**config.mk**
```make
export PLATFORM = asap7
export DESIGN_NAME = cpu_ctrl_flat
export DESIGN_NICKNAME = d
export VERILOG_FILES = /design/src/rtl/cpu_ctrl_if.sv /design/src/rtl/cpu_ctrl.sv /design/src/flat_wrapper.sv
export SDC_FILE = /design/constraint.sdc
export NUM_CORES = 1
export LEC_CHECK = 0
export ABC_AREA = 1
export CELL_PAD_IN_SITES_DETAIL_PLACEMENT = 1
export CELL_PAD_IN_SITES_GLOBAL_PLACEMENT = 2
export CORE_ASPECT_RATIO = 1.2
export CORE_MARGIN = 0.5
export CORE_UTILIZATION = 43
export CORNER = TC
export DETAILED_ROUTE_END_ITERATION = 16
export DONT_BUFFER_PORTS = 1
export PLACE_DENSITY = 0.9
export SLEW_MARGIN = 25
export SYNTH_ARGS = -nofsm -noshare
export SYNTH_HDL_FRONTEND = slang
export SYNTH_SLANG_ARGS = --single-unit
```
**constraint.sdc**
```tcl
# times in ps, capacitances in fF
create_clock -name clk -period 380 [get_ports clk]
set_input_delay 38 -clock clk [delete_from_list [all_inputs] [get_ports clk]]
set_output_delay 38 -clock clk [all_outputs]
set_load 2 [all_outputs]
```
**src/rtl/cpu_ctrl_if.sv**
```systemverilog
// rtl/cpu_ctrl_if.sv - memory and accumulator control bus between cpu_ctrl and its datapath
interface cpu_ctrl_if;
    logic [7:0] mem_rdata;
    logic       acc_zero;
    logic [4:0] mem_addr;
    logic       mem_rd;
    logic       mem_wr;
    logic       acc_load;
    logic       acc_sel;
    logic [2:0] alu_op;
    logic       halt;

    modport master (
        input  mem_rdata, acc_zero,
        output mem_addr, mem_rd, mem_wr, acc_load, acc_sel, alu_op, halt
    );

    modport slave (
        output mem_rdata, acc_zero,
        input  mem_addr, mem_rd, mem_wr, acc_load, acc_sel, alu_op, halt
    );
endinterface

```
**src/rtl/cpu_ctrl.sv**
```systemverilog
// rtl/cpu_ctrl.sv - 4-cycle accumulator CPU sequencer; CPU_CTRL_SKZ_EN enables conditional skip
module cpu_ctrl (
    input  logic         clk,
    input  logic         rst,
    cpu_ctrl_if.master   bus
);
    typedef enum logic [2:0] {
        S_FETCH  = 3'd0,
        S_DECODE = 3'd1,
        S_EXEC   = 3'd2,
        S_WB     = 3'd3,
        S_HALT   = 3'd4
    } state_t;

    localparam logic [2:0] OP_HLT = 3'b000;
    localparam logic [2:0] OP_SKZ = 3'b001;
    localparam logic [2:0] OP_ADD = 3'b010;
    localparam logic [2:0] OP_AND = 3'b011;
    localparam logic [2:0] OP_XOR = 3'b100;
    localparam logic [2:0] OP_LDA = 3'b101;
    localparam logic [2:0] OP_STO = 3'b110;
    localparam logic [2:0] OP_JMP = 3'b111;

    state_t     state, state_nxt;
    logic [4:0] pc, pc_nxt;
    logic [7:0] ir, ir_nxt;

    logic [2:0] op;
    logic [4:0] operand;
    logic       op_reads_mem;

    assign op           = ir[7:5];
    assign operand      = ir[4:0];
    assign op_reads_mem = (op == OP_ADD) || (op == OP_AND) ||
                          (op == OP_XOR) || (op == OP_LDA);

`ifndef CPU_CTRL_SKZ_EN
    logic skz_unused;
    assign skz_unused = bus.acc_zero;
`endif

    always_ff @(posedge clk or negedge rst) begin
        if (!rst) begin
            state <= S_FETCH;
            pc    <= 5'd0;
            ir    <= 8'h00;
        end else begin
            state <= state_nxt;
            pc    <= pc_nxt;
            ir    <= ir_nxt;
        end
    end

    always_comb begin
        state_nxt    = state;
        pc_nxt       = pc;
        ir_nxt       = ir;
        bus.mem_addr = pc;
        bus.mem_rd   = 1'b0;
        bus.mem_wr   = 1'b0;
        bus.acc_load = 1'b0;
        bus.acc_sel  = 1'b0;
        bus.halt     = 1'b0;
        bus.alu_op   = op;

        case (state)
            S_FETCH: begin
                bus.mem_rd = 1'b1;
                state_nxt  = S_DECODE;
            end
            S_DECODE: begin
                ir_nxt    = bus.mem_rdata;
                pc_nxt    = pc + 5'd1;
                state_nxt = S_EXEC;
            end
            S_EXEC: begin
                bus.mem_addr = operand;
                state_nxt    = S_WB;
                case (op)
                    OP_ADD, OP_AND, OP_XOR, OP_LDA: bus.mem_rd = 1'b1;
                    OP_STO: bus.mem_wr = 1'b1;
                    OP_JMP: pc_nxt = operand;
                    OP_SKZ: begin
`ifdef CPU_CTRL_SKZ_EN
                        if (bus.acc_zero) begin
                            pc_nxt = pc + 5'd1;
                        end
`endif
                    end
                    OP_HLT: state_nxt = S_HALT;
                    default: state_nxt = S_WB;
                endcase
            end
            S_WB: begin
                bus.acc_load = op_reads_mem;
                bus.acc_sel  = (op == OP_LDA);
                state_nxt    = S_FETCH;
            end
            S_HALT: begin
                bus.halt = 1'b1;
            end
            default: begin
                state_nxt = S_FETCH;
            end
        endcase

        // Outputs follow reset combinationally so an in-flight write strobe drops at once.
        if (!rst) begin
            bus.mem_addr = 5'd0;
            bus.mem_rd   = 1'b0;
            bus.mem_wr   = 1'b0;
            bus.acc_load = 1'b0;
            bus.acc_sel  = 1'b0;
            bus.halt     = 1'b0;
            bus.alu_op   = 3'd0;
        end
    end
endmodule
```
**src/flat_wrapper.sv**
```systemverilog
// flat-port wrapper written by rule: the top's interface ports become plain ports
module cpu_ctrl_flat 
  (clk, rst, bus_mem_rdata, bus_acc_zero, bus_mem_addr, bus_mem_rd, bus_mem_wr, bus_acc_load, bus_acc_sel, bus_alu_op, bus_halt);
  cpu_ctrl_if bus_i ();
  input  logic clk;
  input  logic rst;
  input wire logic [$bits(bus_i.mem_rdata)-1:0] bus_mem_rdata;
  input wire logic [$bits(bus_i.acc_zero)-1:0] bus_acc_zero;
  output wire logic [$bits(bus_i.mem_addr)-1:0] bus_mem_addr;
  output wire logic [$bits(bus_i.mem_rd)-1:0] bus_mem_rd;
  output wire logic [$bits(bus_i.mem_wr)-1:0] bus_mem_wr;
  output wire logic [$bits(bus_i.acc_load)-1:0] bus_acc_load;
  output wire logic [$bits(bus_i.acc_sel)-1:0] bus_acc_sel;
  output wire logic [$bits(bus_i.alu_op)-1:0] bus_alu_op;
  output wire logic [$bits(bus_i.halt)-1:0] bus_halt;
  assign bus_i.mem_rdata = bus_mem_rdata;
  assign bus_i.acc_zero = bus_acc_zero;
  assign bus_mem_addr = bus_i.mem_addr;
  assign bus_mem_rd = bus_i.mem_rd;
  assign bus_mem_wr = bus_i.mem_wr;
  assign bus_acc_load = bus_i.acc_load;
  assign bus_acc_sel = bus_i.acc_sel;
  assign bus_alu_op = bus_i.alu_op;
  assign bus_halt = bus_i.halt;
  cpu_ctrl u_core (.clk(clk), .rst(rst), .bus(bus_i));
endmodule
```
Word level (Yosys, flattened, before mapping)
Cells that the tools add are included.
{"block": "word_totals", "ff_bits": 16, "output_inout_bits": 13, "in_bits": 11, "word_cells": 42}
{"block": "classes", "n_reduce_logical": 8, "eq_ne": 11, "add_sub_neg": 1, "n_mux": 19}
{"operator": "$eq A3 B3 Y1 const B", "count": 5}
{"operator": "$mux W5", "count": 3}
{"operator": "$eq A3 B2 Y1 const B", "count": 4}
{"operator": "$pmux W3 S4", "count": 1}
{"operator": "$mux W1", "count": 11}
{"operator": "$pmux W5 S2", "count": 1}
{"operator": "$logic_not A3 Y1", "count": 2}
{"operator": "$mux W3", "count": 2}
{"operator": "$add A5 B1 Y5 const B", "count": 1}
{"operator": "$reduce_or A4 Y1", "count": 1}
{"operator": "$eq A3 B1 Y1 const B", "count": 1}
{"operator": "$logic_or A1 B1 Y1", "count": 3}
{"operator": "$ne A2 B1 Y1 const B", "count": 1}
{"operator": "$pmux W1 S2", "count": 1}
{"operator": "$reduce_and A2 Y1", "count": 1}
{"operator": "$reduce_bool A2 Y1", "count": 1}

Longest topological paths before layout
Gate-level depths: netlist (run 1).
{"block": "depth", "ltp_word": 6, "mapped_depth": 6, "ltp_nobuf": 5}

Worst setup path before layout (run 1)
Ideal clock, no wire load.
{"block": "synth_timing", "path_type": "register to register", "startpoint": "reg u_core.state[2]", "endpoint": "reg u_core.pc[4]", "required_time_ps": 356.2, "path_buffers": 1, "path_slack_ps": 149.2, "path_stages_with_launch": 7, "setup_ps": 23.8, "synth_period_minus_slack_ps": 230.8, "t_arrival_ps": 206.9, "path_cell_list": "DFFASRHQNx1 BUFx12f NAND2x2 NOR2x2 AOI21x1 NOR2x1 AOI21x1"}
{"block": "synth_via", "elab_chain_len": 3, "word_cells_on_any_way": 6, "cone_classes": "eq/ne (3); mux (1); reduce/logical (2)"}
{"item": "start, declared", "line": "cpu_ctrl.sv:24", "rtl": "state_t state, state_nxt;"}
{"item": "start signal, assigned", "line": "cpu_ctrl.sv:48", "rtl": "state <= state_nxt;"}
{"item": "$eq A3 B2 Y1 or $eq A3 B1 Y1 (tied branches)", "line": "cpu_ctrl.sv:66", "rtl": "case (state)"}
{"item": "$ne A2 B1 Y1 (no line) or $reduce_bool A2 Y1 (tied branches)"}
{"item": "$reduce_and A2 Y1 (no line)"}
{"item": "end signal, assigned", "line": "cpu_ctrl.sv:49", "rtl": "pc <= pc_nxt;"}
{"item": "end, declared", "line": "cpu_ctrl.sv:25", "rtl": "logic [4:0] pc, pc_nxt;"}
Several ways; a longest one is shown, not always the timed one.
A chain may end at the register's enable or synchronous reset.

Final worst setup path (run 1)
{"block": "layout_timing", "startpoint": "reg u_core.state[1]", "endpoint": "out bus_mem_addr[2]"}
{"block": "layout_via", "elab_chain_len": 3}
{"item": "$eq A3 B2 Y1", "line": "cpu_ctrl.sv:66"}
{"item": "$mux W5", "line": "cpu_ctrl.sv:66"}
{"item": "$mux W5", "line": "cpu_ctrl.sv:108", "rtl": "if (!rst) begin"}
{"item": "end, declared", "line": "flat_wrapper.sv:9", "rtl": "output wire logic [$bits(bus_i.mem_addr)-1:0] bus_mem_addr;"}
No other way between the ends.

==> summary.md, run 1 <==
| Metric | Value |
|---|---|
| Achievable Freq | 2960 MHz |
| Clock transition at the registers of the reported paths | 30 ps |
| Kind of critical path | reg2out |
| Max FO, Critical Path | 10 |
| Worst skew pair latency | 45 ps |
| Yosys synthesis warning count | 1 |
| Remaining global-route overflow | 0 |
| Nets | 151 |
| Clock Skews | 4.26 ps |
| Final WL | 271 um |
| Final Hold Violating Endpoints | 0 |
| DRT iter0 DRCs | 23 |
| VDD IR max | 6.36 mV |
| Wire length per cell | 1.45 um |
| Leakage | 10.5 nW |
| Num CTS Buffers | 3 |
| Dpl cells | 173 |
| FF-to-FF setup slack | 84 ps |
| Die Y | 7.71 um |
| Post-cts sizing count | 0 |
| RSZ-0062 raised after global routing | false |
| Period utilisation layout | 88.8% |
| Data required time at the worst endpoint | 342 ps |
| Mapped Avg Cell Area | 0.138 um^2 |
| Global-route wire length before repair | 467 um |
| Num rows | 24 |
| WL M4 | 13 um |
| Initial DRT Pass Iterations | 2 |
| Vias in the first global route | 1021 |
| Antenna cells | 0 |
| Die width | 6.59 um |
| Non-Filler Instances | 187 |
| CTS HTree Levels | 1 |
| Setup crit end kind | output pin |
| Placed Instance Area | 17.2 um^2 |
| Final min period | 338 ps |
| DP HPWL | 189 um |
| Worst Tran Pin Value | 110 ps |
| Initial Util | 45.2% |
| M2 WL | 100 um |
| Die footprint | 50.8 um^2 |
| Fin area | 18.3 um^2 |
| Global-route usage over all layers | 7.45% |
| Arrival time of the worst setup path | 300 ps |
| Area of the core | 35.7 um^2 |
| Status | finished clean |
| Layout cell share with drive strength beyond 1 | 22.3% |
| Area delta synth->final | 13.7% |
| Multi-input logic area | 8.49 um^2 |
| Setup_tns | 0 ps |
| IO buf count | 0 |
| Unique masters post-synth | 22 |
| WHS | 8.37 ps |
| Flops & latches, synth | 16 |
| Utilization after layout | 51.4% |
| CTS max path bufs | 2 |
| Setup crit start kind | flop |
| Post-synthesis cell count | 117 |
| Post-synthesis sequential area ratio | 37.6% |
| Register area | 6.07 um^2 |
| CTS tree | built |
| Final Setup Violations | 0 |
| DRC viols | 0 |
| Root Buffer | BUFx2 |
| Vias per cell | 5.49 |
| Remaining antenna violation count | 0 |
| Hold Path Class | in2reg |
| Post-synth design cell area | 16.1 um^2 |
| # IOs | 24 |
| Slew Limit Headroom | 65.7% |
| Largest net degree at the start of global routing | 19 |
| Async set-reset flop share out of synthesis | 100% |
| Vias | 1026 |
| PwrDens | 19400 mW/mm^2 |
| Max-Cap Viols | 0 |
| Total clock sinks | 16 |
| GP Congestion | 0.491 |
| FILL cells | 261 |
| Max-slew violations | 0 |
| Top_reg_cell synth | DFFASRHQNx1 |
| M3 wire length | 144 um |
| Setup Fix Bufs, Post-CTS | 0 |
-- registers in the layout, indices dropped and copies added, names as in the netlist --
register	flops
u_core.ir	8
u_core.pc	5
u_core.state	3
-- kinds of logic after synthesis --
kind of cell | synth area share (%)
other | 0.271
buffers and inverters | 9.49
AO/OA/AOI/OAI | 20.0
flip-flops | 37.6
XOR/XNOR | 2.98
AND/OR/NAND/NOR | 29.7
-- metal layers --
layer | share of wire [%] | global-route usage, %
M6 | 0 | 0
M7 | 0 | 0
M4 | 4.8 | 2.03
M2 | 37 | 16.1
M5 | 4.8 | 2.89
M3 | 53 | 15.2
-- timing repair --
action | CTS | global route
hold buffers | 10 | 0
endpoints found under the setup margin | 0 | 0
hold endpoints to repair | 24 | 0
-- worst max-delay path: stages (launching register included) --
cell,delay [ps]
DFFASRHQNx1,107
INVx1,40
NAND3x2,45
NOR2x1,28
OA21x2,32
-- cells in the mapped netlist, types with 3 or more instances --
| master | count | area (um^2) |
|---|---|---|
| NOR2x1 | 26 | 2.27 |
| DFFASRHQNx1 | 16 | 6.07 |
| INVx1 | 13 | 0.569 |
| AO21x1 | 11 | 0.962 |
| OAI21x1 | 7 | 0.816 |
| AOI21x1 | 6 | 0.700 |
| OA21x2 | 5 | 0.510 |
| BUFx2 | 4 | 0.292 |
| NAND2x1 | 4 | 0.350 |
| AND3x1 | 3 | 0.262 |
| NAND3x1 | 3 | 0.481 |
| XOR2x2 | 3 | 0.481 |
-- per-stage QoR --
| stage | total power, mW | setup slack [ps] |
|---|---|---|
| after floorplan | 0.328 | 149 |
| after detailed placement | 0.322 | 82.6 |
| after global placement | 0.318 | 89.0 |
| final | 0.355 | 42.4 |
| after CTS | 0.358 | 41.1 |
| after global routing | 0.371 | 31.0 |
-- where the power goes --
part / switching, mW / internal (mW)
clock network: 0.0163 / 0.0169
logic: 0.112 / 0.0805
registers: 0.0446 / 0.0853
-- cell type report --
type / count / area share (%)
Sequential cell: 16 / 33.1
Inverter: 13 / 3.10
Tie cell: 16 / 3.82
Tap cell: 48 / 7.63
Multi-Input combinational cell: 80 / 46.3
Timing Repair Buffer: 10 / 3.97
Clock buffer: 4 / 2.15
-- final timing paths --
path / start / end / depth (start not counted)
max: u_core.state[1] / bus_mem_addr[2] / 4
min: bus_mem_rdata[0] / u_core.ir[0] / 2
max reg2reg: u_core.state[1] / u_core.pc[4] / 5
min reg2reg: u_core.pc[0] / u_core.pc[0] / 1
max in group asynchronous: rst / u_core.ir[7] / 2
min in group asynchronous: rst / u_core.pc[2] / 2
-- layout by cell type, fill, tap and decap left out --
master       netlist  routed
NAND3x2            1       1
BUFx8              0       1
DFFASRHQNx1       16      16
AOI21x1            6       6
AND4x1             2       2
AO21x1            11      11
NOR2x2             2       2
NAND3x1            3       3
BUFx2              4      13
OAI21x1            7       7
INVx1             13      13
XOR2x2             3       3
OA211x2            2       2
OA21x2             5       5
AND2x2             2       2
NAND2x2            2       2
TIEHIx1            1      16
AND3x1             3       3
NOR3x1             1       1
NOR2x1            26      26
NAND2x1            4       4
Power figures use the tool's default switching activity.
==> inputs of run 2 (changes only) <==
CELL_PAD_IN_SITES_DETAIL_PLACEMENT = 0   (was 1)
CELL_PAD_IN_SITES_GLOBAL_PLACEMENT = 1   (was 2)
CORE_UTILIZATION = 50   (was 43)
PLACE_DENSITY = 0.88   (was 0.9)
SLEW_MARGIN = 20   (was 25)
==> run 2 against run 1 <==
First-iteration DRC count fell by 43%. Register-to-register slack improved by 3 ps. Via count down 1.9%. Worst setup slack better by 3.9 ps. Global-route usage increased by 0.36 points. Largest cell class unchanged. Highest routed layer unchanged.
==> summary.md, run 2 (same netlist as run 1, synthesis figures left out) <==
| Metric | Value |
|---|---|
| Slowest stage delay, CP | 106 ps |
| Vias | 1007 |
| Worst setup path start | u_core.state[1] |
| # IOs | 24 |
| CTS max path bufs | 2 |
| Layout cell share with drive strength beyond 1 | 22.3% |
| PwrDens | 19500 mW/mm^2 |
| Global-route usage over all layers | 7.81% |
| IO buf count | 0 |
| Initial DRT Pass Iterations | 2 |
| Top delay family on crit path | flip-flops |
| R2R Path Start | u_core.state[1] |
| FF-to-FF setup slack | 87 ps |
| DP HPWL | 176 um |
| Dpl cells | 169 |
| Multi-input logic area | 8.49 um^2 |
| Remaining antenna violation count | 0 |
| Remaining global-route overflow | 0 |
| Wire length per cell | 1.39 um |
| Top flop regs | u_core.ir: 8 flops, u_core.pc: 5 flops, u_core.state: 3 flops |
| RSZ-0062 raised after global routing | false |
| Die footprint | 44.7 um^2 |
| Max FO, Critical Path | 10 |
| GP Congestion | 0.475 |
| Vias per cell | 5.50 |
| Status | finished clean |
| Worst Tran Pin Value | 108 ps |
| Final WL | 255 um |
| FILL cells | 174 |
| Clock Skews | 3.43 ps |
| CP Buf/Inv Count | 1 |
| Data required time at the worst endpoint | 342 ps |
| Most frequent cells in the layout | NOR2x1, DFFASRHQNx1, TIEHIx1 |
| DRT iter0 DRCs | 13 |
| Largest net degree at the start of global routing | 19 |
| DRC viols | 0 |
| Global-route wire length before repair | 417 um |
| Power Total | 355 uW |
| Initial Util | 52.9% |
| Final Setup Violations | 0 |
| Max reg flops | 8 |
| WHS | 8.34 ps |
| Num rows | 22 |
| Combinational power share | 54.0% |
| VDD IR max | 8.58 mV |
| Max-Cap Viols | 0 |
| Total clock sinks | 16 |
| Largest reg by FF count | u_core.ir |
| Arrival time of the worst setup path | 296 ps |
| Setup crit start kind | flop |
| Area of the core | 30.5 um^2 |
| Placed Instance Area | 17.1 um^2 |
| Period utilisation layout | 87.8% |
| Die width | 6.18 um |
| Flop pwr share | 36.6% |
| P_int | 183 uW |
| Vias in the first global route | 1020 |
| Post-cts sizing count | 0 |
| Die Y | 7.22 um |
| Clock transition at the registers of the reported paths | 30 ps |
| Non-Filler Instances | 183 |
| Root Buffer | BUFx2 |
| Leakage | 10.5 nW |
| Num CTS Buffers | 3 |
| Antenna cells | 0 |
| Final min period | 334 ps |
| Register area | 6.07 um^2 |
| Setup crit end kind | output pin |
| Slew Limit Headroom | 66.2% |
| Kind of critical path | reg2out |
| P_sw | 172 uW |
| Worst path cell trace | INVx1 -> NAND3x2 -> NOR2x1 -> OA21x2 |
| Commonest non-fill, non-tap cell in the layout | NOR2x1 |
| Reg2Reg Depth | 5 |
| Crit. path cell count | 4 |
| Nets | 151 |
| CTS HTree Levels | 1 |
| Final Hold Violating Endpoints | 0 |
| Sw frac | 48.5% |
| Hold Path Class | in2reg |
| CTS tree | built |
| R2r endpoint | u_core.pc[4] |
| CP max stage cell | DFFASRHQNx1 |
| Setup crit end | bus_mem_addr[2] |
| Fin area | 18.2 um^2 |
| Setup_tns | 0 ps |
| Achievable Freq | 3000 MHz |
| Max-slew violations | 0 |
| Area delta synth->final | 13.0% |
| Clk pwr share | 9.4% |
| Worst skew pair latency | 45 ps |
-- run 2: cell counts in the layout (fill, tap and decap cells not counted) --
Identical to the previous run, type by type.
-- run 2: layer usage --
| metal | track usage [%] | routed length [um] | vias to the layer above | share of wire [%] |
|---|---|---|---|---|
| M7 | 0 | 0 | - | 0 |
| M6 | 0 | 0 | 0 | 0 |
| M5 | 4.05 | 13 | 0 | 5.1 |
| M4 | 2.01 | 17 | 19 | 6.7 |
| M3 | 16.0 | 137 | 47 | 54 |
| M2 | 16.1 | 87 | 540 | 34 |
| M1 | - | - | 401 | - |
-- run 2: power by group through the flow --
stage               logic (mW)  registers, mW  clock network [mW]
global route             0.201          0.132              0.0351
detailed placement       0.189          0.131                   0
CTS                      0.192          0.130              0.0338
finish                   0.191          0.130              0.0334
global placement         0.186          0.131                   0
floorplan                0.222          0.106                   0
-- run 2: repair_timing --
item / in CTS / in global routing
hold buffers: 10 / 0
endpoints found under the setup margin: 0 / 0
setup buffers: 0 / 0
endpoints found under the hold margin: 24 / 0
-- run 2: worst min-delay path by stage --
stage | start | end | slack (ps) | depth (start not counted)
floorplan | rst | u_core.ir[0] | 17 | 0
global placement | rst | u_core.pc[2] | 17 | 0
detailed placement | rst | u_core.pc[2] | 17 | 0
CTS | bus_mem_rdata[3] | u_core.ir[3] | 7 | 2
global route | bus_mem_rdata[3] | u_core.ir[3] | 6 | 2
finish | bus_mem_rdata[4] | u_core.ir[4] | 8 | 2
-- run 2: area by class of cell --
type / count / area share, %
Inverter: 13 / 3.12
Clock buffer: 4 / 2.16
Tie cell: 16 / 3.84
Tap cell: 44 / 7.04
Sequential cell: 16 / 33.3
Multi-Input combinational cell: 80 / 46.6
Timing Repair Buffer: 10 / 4.00
-- run 2: through the flow --
step / utilization (%) / setup slack [ps]
after detailed placement: 56.1 / 84.3
after global routing: 59.8 / 30.2
final: 59.8 / 46.3
after global placement: 56.1 / 89.4
after CTS: 59.8 / 44.5
after floorplan: - / 149
-- run 2: worst reg2reg max path, stage delays in order, from the launching register on --
cell	delay, ps
DFFASRHQNx1	105
NAND2x2	31
NOR2x2	40
AOI21x1	60
NOR2x1	28
AOI21x1	15
==> inputs of run 3 (changes only) <==
CORE_UTILIZATION = 52   (was 50)
PLACE_DENSITY = 0.9   (was 0.88)
==> run 3 against run 2 <==
Register-to-register slack got worse by 2 ps. Clock-buffer cell count fell by 1. Hold slack improved by 3.2 ps. First-iteration DRC count rose by 100%. Worst setup slack improved by 2.0 ps. Final cell count fell by 0.55%. Utilization rose by 0.70 points. Global-route usage rose by 0.25 points. Clock power fell by 31%. Sequential share of layout area rose by 0.32 points. Flip-flop and latch count did not move. Highest routed layer unchanged.
==> summary.md, run 3 (same netlist as run 1, synthesis figures left out) <==
| Metric | Value |
|---|---|
| Status | finished clean |
| Die Y | 7.10 um |
| Worst Tran Pin Value | 107 ps |
| Die footprint | 43.2 um^2 |
| Data required time at the worst endpoint | 342 ps |
| Commonest non-fill, non-tap cell in the layout | NOR2x1 |
| Top flop regs | u_core.ir: 8 flops, u_core.pc: 5 flops, u_core.state: 3 flops |
| CTS max path bufs | 2 |
| M3 wire length | 137 um |
| Largest reg by FF count | u_core.ir |
| R2R Path Start | u_core.state[1] |
| Clock transition at the registers of the reported paths | 28 ps |
| Post-cts sizing count | 0 |
| Clock Skews | 3.19 ps |
| CP max stage cell | DFFASRHQNx1 |
| Max-Cap Viols | 0 |
| Vias per cell | 5.52 |
| Vias in the first global route | 1042 |
| WHS | 11.5 ps |
| M2 WL | 87 um |
| Final WL | 247 um |
| DP HPWL | 177 um |
| Final min period | 332 ps |
| Worst hold start | bus_mem_rdata[0] |
| Worst path cell trace | INVx1 -> NAND3x2 -> NOR2x1 -> OA21x2 |
| Largest net degree at the start of global routing | 19 |
| PwrDens | 19000 mW/mm^2 |
| Total clock sinks | 16 |
| Achievable Freq | 3010 MHz |
| GP Congestion | 0.476 |
| Setup Fix Bufs, Post-CTS | 0 |
| DRC viols | 0 |
| DR top layer | M5 |
| WL M4 | 13 um |
| Hold Path Class | in2reg |
| Max-slew violations | 0 |
| Global-route usage over all layers | 8.06% |
| Initial DRT Pass Iterations | 3 |
| Setup_tns | 0 ps |
| Die width | 6.08 um |
| Slowest stage delay, CP | 105 ps |
| Antenna cells | 0 |
| CTS tree | built |
| VDD IR max | 8.47 mV |
| Initial Util | 54.1% |
| Reg2Reg Depth | 5 |
| Kind of critical path | reg2out |
| Nets | 151 |
| Slew Limit Headroom | 66.7% |
| Worst setup path start | u_core.state[1] |
| CTS HTree Levels | 1 |
| Area delta synth->final | 11.9% |
| Max reg flops | 8 |
| Setup crit start kind | flop |
| Remaining antenna violation count | 0 |
| Root Buffer | BUFx2 |
| RSZ-0062 raised after global routing | false |
| Num rows | 22 |
| Layout cell share with drive strength beyond 1 | 21.7% |
| Setup crit end kind | output pin |
| Max FO, Critical Path | 10 |
| DRT iter0 DRCs | 26 |
| Arrival time of the worst setup path | 294 ps |
| Final Hold Violating Endpoints | 0 |
| # IOs | 24 |
| Remaining global-route overflow | 0 |
| Vias | 1005 |
| Final Setup Violations | 0 |
| Leakage | 10.2 nW |
| Wire length per cell | 1.36 um |
| Num CTS Buffers | 3 |
| Period utilisation layout | 87.3% |
| Most frequent cells in the layout | NOR2x1, DFFASRHQNx1, TIEHIx1 |
| Worst skew pair latency | 43 ps |
| IO buf count | 0 |
| Hold Buf Count CTS | 10 |
| Area of the core | 29.8 um^2 |
| Global-route wire length before repair | 430 um |
| Hold depth | 2 |
run 3: critical path, delay by kind of cell (launching register included):
family	cells	cell delay [ps]
and+or+nand+nor	2	72
AOI/OAI and AO/OA	1	32
buffers and inverters	1	39
DFF	1	105
run 3: metal layers:
layer / up-vias / global-route usage [%]
M7: - / 0
M6: 0 / 0
M5: 0 / 2.59
M4: 18 / 2.15
M3: 44 / 17.4
M2: 543 / 17.0
M1: 400 / -
run 3: power by group:
group / switching (mW) / internal [mW]
sequential: 0.0439 / 0.0853
clock: 0.0146 / 0.00823
combinational: 0.111 / 0.0805
run 3: per-stage QoR:
step | utilization (%) | total power [mW] | std cells | setup WS, ps | instance area, um^2
after detailed placement | 57.3 | 0.320 | 169 | 82.1 | 17.1
after floorplan | - | 0.328 | 132 | 149 | 16.8
final | 60.5 | 0.344 | 182 | 48.3 | 18.1
after CTS | 60.5 | 0.345 | 182 | 47.3 | 18.1
after global placement | 57.3 | 0.316 | 169 | 89.8 | 17.1
after global routing | 60.5 | 0.359 | 182 | 33.9 | 18.1
run 3: worst paths after layout:
kind	slack (ps)	endpoint
worst max-delay path	48	bus_mem_addr[2]
worst min-delay path	12	u_core.ir[0]
worst max register to register	84	u_core.pc[4]
worst min register to register	69	u_core.pc[0]
max in group asynchronous	346	u_core.ir[7]
min in group asynchronous	13	u_core.pc[2]
run 3: cell type report:
cell class                 instances  area, um^2
clock buffer                       3       0.219
tie                               16       0.700
multi-input combinational         80        8.49
fill                             174        11.8
tap                               44        1.28
timing repair buffer              10       0.729
inverter                          13       0.569
sequential                        16        6.07
